[src/rtl/vpu_pkg.sv]
// Shared types for the VPU element sequencer: ALU control, element width, rounding, FSM states.
// No logic besides the sew_bits helper.
// Imported by every file of the sequencer slice.
package vpu_pkg;

    typedef enum logic [2:0] {
        VADD  = 3'd0,
        VSUB  = 3'd1,
        VAND  = 3'd2,
        VOR   = 3'd3,
        VXOR  = 3'd4,
        VMSEQ = 3'd5,
        VMSNE = 3'd6
    } valu_opcode_e;

    // MASK_WRITE: the ALU gates its write enable with v0[i]
    typedef enum logic [1:0] {
        MASK_NONE  = 2'd0,
        MASK_WRITE = 2'd1,
        MASK_CARRY = 2'd2
    } op_mask_e;

    typedef struct packed {
        valu_opcode_e op;
        op_mask_e     op_mask;
        logic         signext;
    } VALU_OP_t;

    typedef enum logic [1:0] {
        SEW8  = 2'd0,
        SEW16 = 2'd1,
        SEW32 = 2'd2,
        SEW64 = 2'd3
    } VSEW_e;

    typedef enum logic [1:0] {
        RNU = 2'd0,
        RNE = 2'd1,
        RDN = 2'd2,
        ROD = 2'd3
    } VXRM_e;

    typedef enum logic [1:0] {
        IDLE = 2'd0,
        RUN  = 2'd1,
        DONE = 2'd2
    } seq_state_e;

    // Element width in bits: 8, 16, 32 or 64
    function automatic logic [6:0] sew_bits(input VSEW_e sew);
        return 7'd8 << sew;
    endfunction

endpackage

[src/rtl/vpu_elem_extract.sv]
// Picks element idx of width SEW out of a vector register and zero-extends it to ELEN.
// Purely combinational, zero latency.
// No handshake; the caller decides when the element is consumed.
module vpu_elem_extract
    import vpu_pkg::*;
#(
    parameter int VLEN = 128,
    parameter int ELEN = 64,
    parameter int IDXW = 5
) (
    input  logic [VLEN-1:0] data_i,
    input  logic [IDXW-1:0] idx_i,
    input  VSEW_e           vsew_i,
    output logic [ELEN-1:0] elem_o
);

    localparam int SHW = IDXW + 7;

    logic [SHW-1:0]  shamt;
    logic [VLEN-1:0] shifted;

    // Element i lives at bits [i*SEW +: SEW]; no sign extension here
    always_comb begin
        shamt   = SHW'(idx_i) * SHW'(sew_bits(vsew_i));
        shifted = data_i >> shamt;
        case (vsew_i)
            SEW8:    elem_o = ELEN'(shifted[7:0]);
            SEW16:   elem_o = ELEN'(shifted[15:0]);
            SEW32:   elem_o = ELEN'(shifted[31:0]);
            default: elem_o = ELEN'(shifted[63:0]);
        endcase
    end

endmodule

[src/rtl/vpu_alu_seq.sv]
// Steps one vector ALU instruction element by element (vstart..vl-1) and packs results into vd.
// Latency: (vl-vstart)+1 cycles from issue accept to wb_valid_o; 1 cycle when no elements.
// Accepts issue only in IDLE; holds vd on wb_data_o until wb_ready_i; flush drops the instruction.
module vpu_alu_seq
    import vpu_pkg::*;
#(
    parameter int VLEN = 128,
    parameter int ELEN = 64
) (
    input  logic                        clk,
    input  logic                        rstn,
    input  logic                        flush_i,
    input  logic                        issue_valid_i,
    output logic                        issue_ready_o,
    input  VALU_OP_t                    valu_ctrl_i,
    input  VSEW_e                       vsew_i,
    input  VXRM_e                       vxrm_i,
    input  logic [$clog2(VLEN/8):0]     vl_i,
    input  logic [$clog2(VLEN/8)-1:0]   vstart_i,
    input  logic                        op1_sel_i,
    input  logic                        mask_dst_i,
    input  logic [VLEN-1:0]             vs1_i,
    input  logic [VLEN-1:0]             vs2_i,
    input  logic [VLEN-1:0]             v0_i,
    input  logic [VLEN-1:0]             vd_old_i,
    input  logic [ELEN-1:0]             scalar_i,
    output logic                        alu_valid_o,
    output VALU_OP_t                    alu_ctrl_o,
    output VSEW_e                       alu_vsew_o,
    output VXRM_e                       alu_vxrm_o,
    output logic [ELEN-1:0]             alu_op1_o,
    output logic [ELEN-1:0]             alu_op2_o,
    output logic                        alu_mask_o,
    input  logic                        alu_rvalid_i,
    input  logic                        alu_ren_i,
    input  logic [ELEN-1:0]             alu_result_i,
    output logic                        wb_valid_o,
    input  logic                        wb_ready_i,
    output logic [VLEN-1:0]             wb_data_o
);

    localparam int VLW  = $clog2(VLEN/8) + 1;
    localparam int BITW = $clog2(VLEN);
    localparam int SHW  = VLW + 7;

    seq_state_e      state_q, state_d;
    logic [VLW-1:0]  idx_q, idx_d;
    logic [VLW-1:0]  vl_q;
    logic [VLEN-1:0] vd_q, vd_d;
    VALU_OP_t        ctrl_q;
    VSEW_e           vsew_q;
    VXRM_e           vxrm_q;
    logic            op1_sel_q, mask_dst_q;
    logic [VLEN-1:0] vs1_q, vs2_q, v0_q;
    logic [ELEN-1:0] scalar_q;

    logic            accept;
    logic [VLW-1:0]  vlmax, vl_eff;
    logic [ELEN-1:0] sew_mask;
    logic [SHW-1:0]  shamt;
    logic [VLEN-1:0] slice_mask, merged;
    logic [ELEN-1:0] elem1, elem2;
    logic            run, done;

    // Clamp the requested length to what fits in one register at the issued SEW
    always_comb begin
        case (vsew_i)
            SEW8:    vlmax = VLW'(VLEN/8);
            SEW16:   vlmax = VLW'(VLEN/16);
            SEW32:   vlmax = VLW'(VLEN/32);
            default: vlmax = VLW'(VLEN/64);
        endcase
        vl_eff = (!mask_dst_i && (vl_i > vlmax)) ? vlmax : vl_i;
    end

    // Result merge: one SEW slice, or one bit for mask destinations
    always_comb begin
        case (vsew_q)
            SEW8:    sew_mask = ELEN'(8'hFF);
            SEW16:   sew_mask = ELEN'(16'hFFFF);
            SEW32:   sew_mask = ELEN'(32'hFFFF_FFFF);
            default: sew_mask = '1;
        endcase
        shamt      = SHW'(idx_q) * SHW'(sew_bits(vsew_q));
        slice_mask = VLEN'(sew_mask) << shamt;
        merged     = vd_q;
        if (mask_dst_q) begin
            merged[BITW'(idx_q)] = alu_result_i[0];
        end else begin
            merged = (vd_q & ~slice_mask) | (VLEN'(alu_result_i & sew_mask) << shamt);
        end
    end

    // Next-state, element index and vd buffer; flush overrides everything
    always_comb begin
        state_d = state_q;
        idx_d   = idx_q;
        vd_d    = vd_q;
        accept  = 1'b0;
        case (state_q)
            IDLE: begin
                if (issue_valid_i) begin
                    accept  = 1'b1;
                    idx_d   = VLW'(vstart_i);
                    vd_d    = vd_old_i;
                    state_d = ((vl_eff == '0) || (VLW'(vstart_i) >= vl_eff)) ? DONE : RUN;
                end
            end
            RUN: begin
                if (alu_rvalid_i && alu_ren_i) begin
                    vd_d = merged;
                end
                idx_d = idx_q + VLW'(1);
                if (idx_q == vl_q - VLW'(1)) begin
                    state_d = DONE;
                end
            end
            DONE: begin
                if (wb_ready_i) begin
                    state_d = IDLE;
                end
            end
            default: state_d = IDLE;
        endcase
        if (flush_i) begin
            state_d = IDLE;
            idx_d   = '0;
            accept  = 1'b0;
        end
    end

    // State, buffer and latched issue fields
    always_ff @(posedge clk) begin
        if (!rstn) begin
            state_q    <= IDLE;
            idx_q      <= '0;
            vl_q       <= '0;
            vd_q       <= '0;
            ctrl_q     <= '0;
            vsew_q     <= SEW8;
            vxrm_q     <= RNU;
            op1_sel_q  <= 1'b0;
            mask_dst_q <= 1'b0;
            vs1_q      <= '0;
            vs2_q      <= '0;
            v0_q       <= '0;
            scalar_q   <= '0;
        end else begin
            state_q <= state_d;
            idx_q   <= idx_d;
            vd_q    <= vd_d;
            if (accept) begin
                vl_q       <= vl_eff;
                ctrl_q     <= valu_ctrl_i;
                vsew_q     <= vsew_i;
                vxrm_q     <= vxrm_i;
                op1_sel_q  <= op1_sel_i;
                mask_dst_q <= mask_dst_i;
                vs1_q      <= vs1_i;
                vs2_q      <= vs2_i;
                v0_q       <= v0_i;
                scalar_q   <= scalar_i;
            end
        end
    end

    vpu_elem_extract #(.VLEN(VLEN), .ELEN(ELEN), .IDXW(VLW)) u_ext_vs1 (
        .data_i (vs1_q),
        .idx_i  (idx_q),
        .vsew_i (vsew_q),
        .elem_o (elem1)
    );

    vpu_elem_extract #(.VLEN(VLEN), .ELEN(ELEN), .IDXW(VLW)) u_ext_vs2 (
        .data_i (vs2_q),
        .idx_i  (idx_q),
        .vsew_i (vsew_q),
        .elem_o (elem2)
    );

    assign run           = (state_q == RUN);
    assign done          = (state_q == DONE);
    assign issue_ready_o = (state_q == IDLE);
    assign alu_valid_o   = run;
    assign alu_ctrl_o    = ctrl_q;
    assign alu_vsew_o    = vsew_q;
    assign alu_vxrm_o    = vxrm_q;
    assign alu_op1_o     = run ? (op1_sel_q ? scalar_q : elem1) : '0;
    assign alu_op2_o     = run ? elem2 : '0;
    assign alu_mask_o    = run & v0_q[BITW'(idx_q)];
    assign wb_valid_o    = done;
    assign wb_data_o     = done ? vd_q : '0;

endmodule

[config.mk]
export PLATFORM = asap7
export DESIGN_NAME = vpu_alu_seq
export DESIGN_NICKNAME = d
export VERILOG_FILES = /design/src/rtl/vpu_pkg.sv /design/src/rtl/vpu_elem_extract.sv /design/src/rtl/vpu_alu_seq.sv
export SDC_FILE = /design/constraint.sdc
export NUM_CORES = 2
export LEC_CHECK = 0
export BUFFER_PORTS_ARGS = -buffer_cell BUFx4_ASAP7_75t_R
export CAP_MARGIN = 20
export CORE_AREA = 1 1 30.5 33.7
export CORNER = TC
export DETAILED_ROUTE_END_ITERATION = 12
export DIE_AREA = 0 0 31.5 34.7
export PLACE_DENSITY = 0.83
export SYNTH_ARGS = -nofsm -noshare
export SYNTH_HDL_FRONTEND = slang
export SYNTH_SLANG_ARGS = --single-unit
export TNS_END_PERCENT = 10
[constraint.sdc]
# times in ps, capacitances in fF
create_clock -name clk -period 450 [get_ports clk]
set_clock_uncertainty 20 [all_clocks]
set_input_delay 67.5 -clock clk [delete_from_list [all_inputs] [get_ports clk]]
set_output_delay 67.5 -clock clk [all_outputs]
set_load 10 [all_outputs]
[After elaboration in Yosys (flattened, before gate mapping)]
Index checks and enable logic that the tools add are counted.
Word-level totals
  input bits: 668
  register bits after elaboration: 504
  output and inout bits: 270
Cells by class
  equal/unequal tests: 11
  shift operators: 5
  $mul: 1
  muxes and demuxes: 28
  add/sub/neg operators: 2
  reduce and logical (&&, ||, !) cells: 14
  bitwise gates (word level): 6
  $lt $le $gt $ge: 4
Operator list (count)
  one-hot mux 64 bit (3 select lines): 3
  2-to-1 mux 128 bit: 4
  one-hot mux 128 bit (2 select lines): 1
  left shift 64 x 12 -> 128 bit: 2
  right shift 128 x 12 -> 64 bit: 2
  2-to-1 mux 64 bit: 3
  bitwise AND 128 bit: 1
  bitwise mux 128 bit: 1
  inverter 128 bit: 1
  bitwise OR 128 bit: 1
  bitwise AND 64 bit: 1
  one-hot mux 5 bit (3 select lines): 1
  multiplier 5 x 7 -> 12 bit: 1
  2-to-1 mux 5 bit: 2
  one-hot mux 5 bit (2 select lines): 1
  < comparator 5 x 8 -> 1 bit, second input constant: 1
  2-to-1 mux 2 bit: 4
  left shift 4 x 2 -> 7 bit, first input constant: 1
  == test 2 x 1 -> 1 bit, second input constant: 3
  == test 2 bit, second input constant: 3
  logical NOT 2 bit: 3
  one-hot mux 2 bit (3 select lines): 1
  AND reduction 3 bit: 2
  adder 5 x 1 -> 5 bit, second input constant: 1
  19 further kinds: 27

[Longest topological paths before layout]
  depth after elaboration: 10
  gate-level depth with buffers: 12

[Hierarchy]
Synthesis repeated with hierarchy kept, for this count alone.
Second synthesis, totals
  cells, all modules: 4774
  area total of the unflattened synthesis: 551.940 µm²
Modules (own cells, without submodules)
  vpu_alu_seq: instances 1, area an instance 390.977 µm², cells each 3150
  vpu_elem_extract: instances 2, area an instance 80.482 µm², cells each 812

[Worst setup path before layout]
Ideal clock, no wire load.
  kind: register -> output
  start point: reg vsew_q[0], in the netlist alu_vsew_o[0]
  end point: out alu_op1_o[0]
  arrival: 399.6 ps
  slack: -37.1 ps
  required time: 362.5 ps
  buffers on the path: 3
  stages on the path, launching flop included: 10
  path through: DFFHQNx1 > INVx2 > BUFx6f > AOI211x1 > BUFx2 > BUFx2 > AND2x2 > AO21x1 > OA211x2 > AOI211x1
On the way
  cells in the longest elaborated chain, start to end: 6
Ends and longest elaborated chain
  start: declaration: RTL line vpu_alu_seq.sv:51  | VSEW_e vsew_q;
  start signal: assignment: RTL line vpu_alu_seq.sv:155  | vsew_q <= vsew_i;
  left shift 4 x 2 -> 7 bit: RTL line vpu_pkg.sv:51  | return 7'd8 << sew;
  multiplier 5 x 7 -> 12 bit: RTL line vpu_elem_extract.sv:24  | shamt = SHW'(idx_i) * SHW'(sew_bits(vsew_i));
  right shift 128 x 12 -> 64 bit: RTL line vpu_elem_extract.sv:25  | shifted = data_i >> shamt;
  one-hot mux 64 bit (3 select lines): RTL line vpu_elem_extract.sv:26  | case (vsew_i)
  2-to-1 mux 64 bit (2 in a row): RTL line vpu_alu_seq.sv:188  | assign alu_op1_o = run ? (op1_sel_q ? scalar_q : elem1) : '0;
  end: declaration: RTL line vpu_alu_seq.sv:31  | output logic [ELEN-1:0] alu_op1_o,
Every way passes these cells.

[Worst setup path after layout]
  start point: reg vsew_q[1], in the netlist alu_vsew_o[1]
  end point: out alu_op1_o[6]
The elaborated chain is that of the path after synthesis.

==> run_results.csv <==
group,metric,value,unit
outcome,outcome,"complete, but fails checks",
outcome,violations,"slew limit, setup timing",
detailed_routing,wl_m3,10270,µm
final_layout,final_util,74.66,%
yosys,syn_nets,5086,
cts,cts-root-buf,"BUFx8",
critical_path,arrival,520,ps
timing,finalWorstSetupSlack,-157.1,ps
detailed_routing,dr.pass1.iters,7,
yosys,yosysWarnings,1,
timing,period_needed,607.1,ps
grt,grt_max_degree,161,
grt,grt_pass1_vias,48732,
power,power.density,6422,nW/µm²
cts,htree_levels,1,
job,cap_violations,0,
final_layout,drive_above_1_share,55.53,%
critical_path,cp_max_fo,27,
yosys,synth_seq_area_share,27.67,%
placed_design,place_inst,5401,
floorplan,dieArea,1093,µm²
placed_design,post-dp-hpwl,15280,µm
detailed_routing,via_per_inst,9.229,
floorplan,io_pins,938,
detailed_routing,vias,57795,
timing,fin_setup_tns,-19598,ps
final_layout,stdcell_count,6262,
placed_design,io_buffer_count,841,
timing,rsz0062_at_grt,"yes",
yosys,synthTopCellsByArea,"DFFHQNx1, OA211x2, NAND2x1, AO21x1, BUFx2",
cts,insertion_delay,104,ps
min_path,hold_class,"in2reg",
floorplan,core_area,953.5,µm²
final_layout,nets,6609,
critical_path,critPathKind,"reg2out",
yosys,synth_top_area_share,27.67,%
power,total_power,4.572,mW
critical_path,worstSetupEndpointType,"primary output",
grt,grt_usage,22.36,%
yosys,synth_top_area_cell,"DFFHQNx1",
timing,fmax,1647,MHz
detailed_routing,detail_route.iter0.violations,2338,
min_path,hold_path_depth,4,
detailed_routing,drt_wl_total,21910,µm
yosys,synth-seq-cells,504,
detailed_routing,topRoutingLayerUsed,"M7",
critical_path,worstSetupStartpointType,"flip-flop",
timing,hold_viol,0,
grt,grt_overflow_total,0,
placed_design,gp_congestion,0.6729,
cts,clock_sinks,504,
cts,cts.path.max_buffers,3,
placed_design,post_dp_cell_area,627.4,µm²
critical_path,path_cells,"OA21x2 -> OAI22x1 -> BUFx6f -> BUFx12f -> OR3x1 -> OA21x2 -> AND2x2 -> AO21x1 -> OA211x2 -> AOI211x1 -> BUFx6f",
critical_path,crit_buf_inv,3,
floorplan,die_x,31.50,µm
yosys,netlist_instances,4418,
timing,timing.final.crit_share,134.9,%
final_layout,syn_to_final_growth,34.03,%
timing,hold_slack,3.423,ps
yosys,ys.flop_type,"DFFHQNx1",
critical_path,crit_family,"compound AO/OA/AOI/OAI gates",
timing,finalSetupViolCount,259,
detailed_routing,m2Wirelength,5920,µm
yosys,netlist_area,531.2,µm²
yosys,synth_common_cells,"OA211x2, DFFHQNx1, BUFx2, NAND2x1, AO21x1",
power,power.leakage,736.4,nW
critical_path,critPathSlowestCell,"DFFHQNx1",
detailed_routing,ant_nets,0,
final_layout,design_area,711.9,µm²
cts,cts_tree,"done",
critical_path,worstSetupPathDepth,11,
final_layout,n_antenna_cell,0,
timing,drv_slew,46,
yosys,ys_types,45,
floorplan,rows,120,
critical_path,cpPeakStageDelay,72,ps
floorplan,fp.dieH,34.70,µm
detailed_routing,wl_m4,4085,µm
critical_path,reg2regPathDepth,12,
detailed_routing,drc,0,
yosys,synthArstFlopShare,0,%
grt,grt_pass1_wl,30270,µm
timing,worst_pin_slew,345.7,ps
yosys,syn_area_per_cell,0.1202,µm²
floorplan,initial_core_util,55.70,%
critical_path,worstPathRequired,363,ps
power,peakVddDrop,0.004716,V
timing,slew_headroom,-8.028,%
yosys,synth.most_common_cell,"OA211x2",
placed_design,post-place-ws,-43.37,ps
cts,clkSlewWorstSetupHoldPaths,23,ps
cts,numCtsBuffers,27,
detailed_routing,wl_per_cell,3.499,µm
==> worst min-delay path, delay by kind of cell <==
kind / cells / cell delay, ps
AND/OR/NAND/NOR: 1 / 18
buffers and inverters: 1 / 22
AO/OA/AOI/OAI: 2 / 38
==> cells by family (layout without fill, tap and decap cells) <==
group	count (synthesis)	count (layout)	synth area share, %
fa+ha+maj	2	2	0.04941
compound gates	1859	1859	40.58
simple gates	1355	1355	22.79
xor+xnor	7	7	0.2114
flops	504	504	27.67
buf+inv	691	2234	8.707
==> flip-flops by register name, summed over array words and instances, names as in the netlist <==
| signal | count |
|---|---|
| alu_ctrl_o | 6 |
| alu_vsew_o | 2 |
| alu_vxrm_o | 2 |
| idx_q | 5 |
| mask_dst_q | 1 |
| op1_sel_q | 1 |
| scalar_q | 64 |
| state_q | 2 |
| v0_q | 32 |
| vd_q | 128 |
| vl_q | 5 |
| vs1_q | 128 |
| vs2_q | 128 |
==> power breakdown <==
part           switching [mW]  internal, mW
registers               0.119          1.48
clock network           0.502         0.545
logic                   0.943         0.980
==> routing by layer <==
| metal | track usage, % | vias up |
|---|---|---|
| M1 | - | 19531 |
| M3 | 45.12 | 7621 |
| M5 | 8.730 | 45 |
| M4 | 8.779 | 1319 |
| M7 | 0.09700 | - |
| M6 | 0.01118 | 2 |
| M2 | 46.84 | 29277 |
==> cell type report <==
type	instances	area [µm²]
timing repair buffer	2012	196.2
multi-input combinational	3223	340.1
clock buffer	43	11.50
tap	301	8.777
clock inverter	6	0.5249
inverter	173	7.786
sequential	504	147.0
fill	4211	241.6
==> repair_timing <==
action                     CTS  global route
setup endpoints to repair  253           310
pin swaps                   67            78
hold buffers               748            41
setup buffers                8            10
resized for setup          262           150
gates cloned                 2             2
hold endpoints to repair   388            41
==> final timing paths <==
path,slack (ps),endpoint,startpoint
setup / recovery,-157,alu_op1_o[6],alu_vsew_o[1]
hold / removal,3,vd_q[69],vd_old_i[69]
setup reg to reg,-48,vd_q[106],alu_vsew_o[1]
hold reg to reg,47,vd_q[24],vd_q[24]
==> layout by cell type, fill, tap and decap left out, types with 6 or more instances in the layout <==
master / netlist / final
AO21x1: 419 / 412
BUFx2: 479 / 794
OA222x2: 22 / 22
AOI21x1: 75 / 75
INVx1: 170 / 167
XNOR2x2: 6 / 6
AOI221x1: 7 / 7
AOI211x1: 49 / 49
BUFx6f: 4 / 231
BUFx10: 0 / 17
BUFx4f: 0 / 39
BUFx4: 1 / 703
AO32x2: 0 / 7
AND3x1: 234 / 228
AO221x1: 89 / 87
AO22x2: 0 / 9
AND2x4: 1 / 6
OR4x1: 62 / 62
BUFx12f: 0 / 26
NOR3x1: 15 / 15
AO21x2: 1 / 8
AND2x2: 146 / 141
OA22x2: 56 / 56
OA211x2: 596 / 596
NAND2x2: 1 / 11
AO222x2: 16 / 16
BUFx16f: 0 / 26
BUFx3: 34 / 210
DFFHQNx1: 504 / 501
NAND2x1: 442 / 432
OAI22x1: 55 / 55
OAI21x1: 49 / 49
OA21x2: 223 / 223
OR3x1: 220 / 218
NOR2x1: 138 / 134
OA33x2: 8 / 8
AO32x1: 160 / 153
OR2x2: 88 / 87
OA31x2: 16 / 16
AND3x2: 3 / 6
No activity file was read; power rests on OpenSTA's default activity.
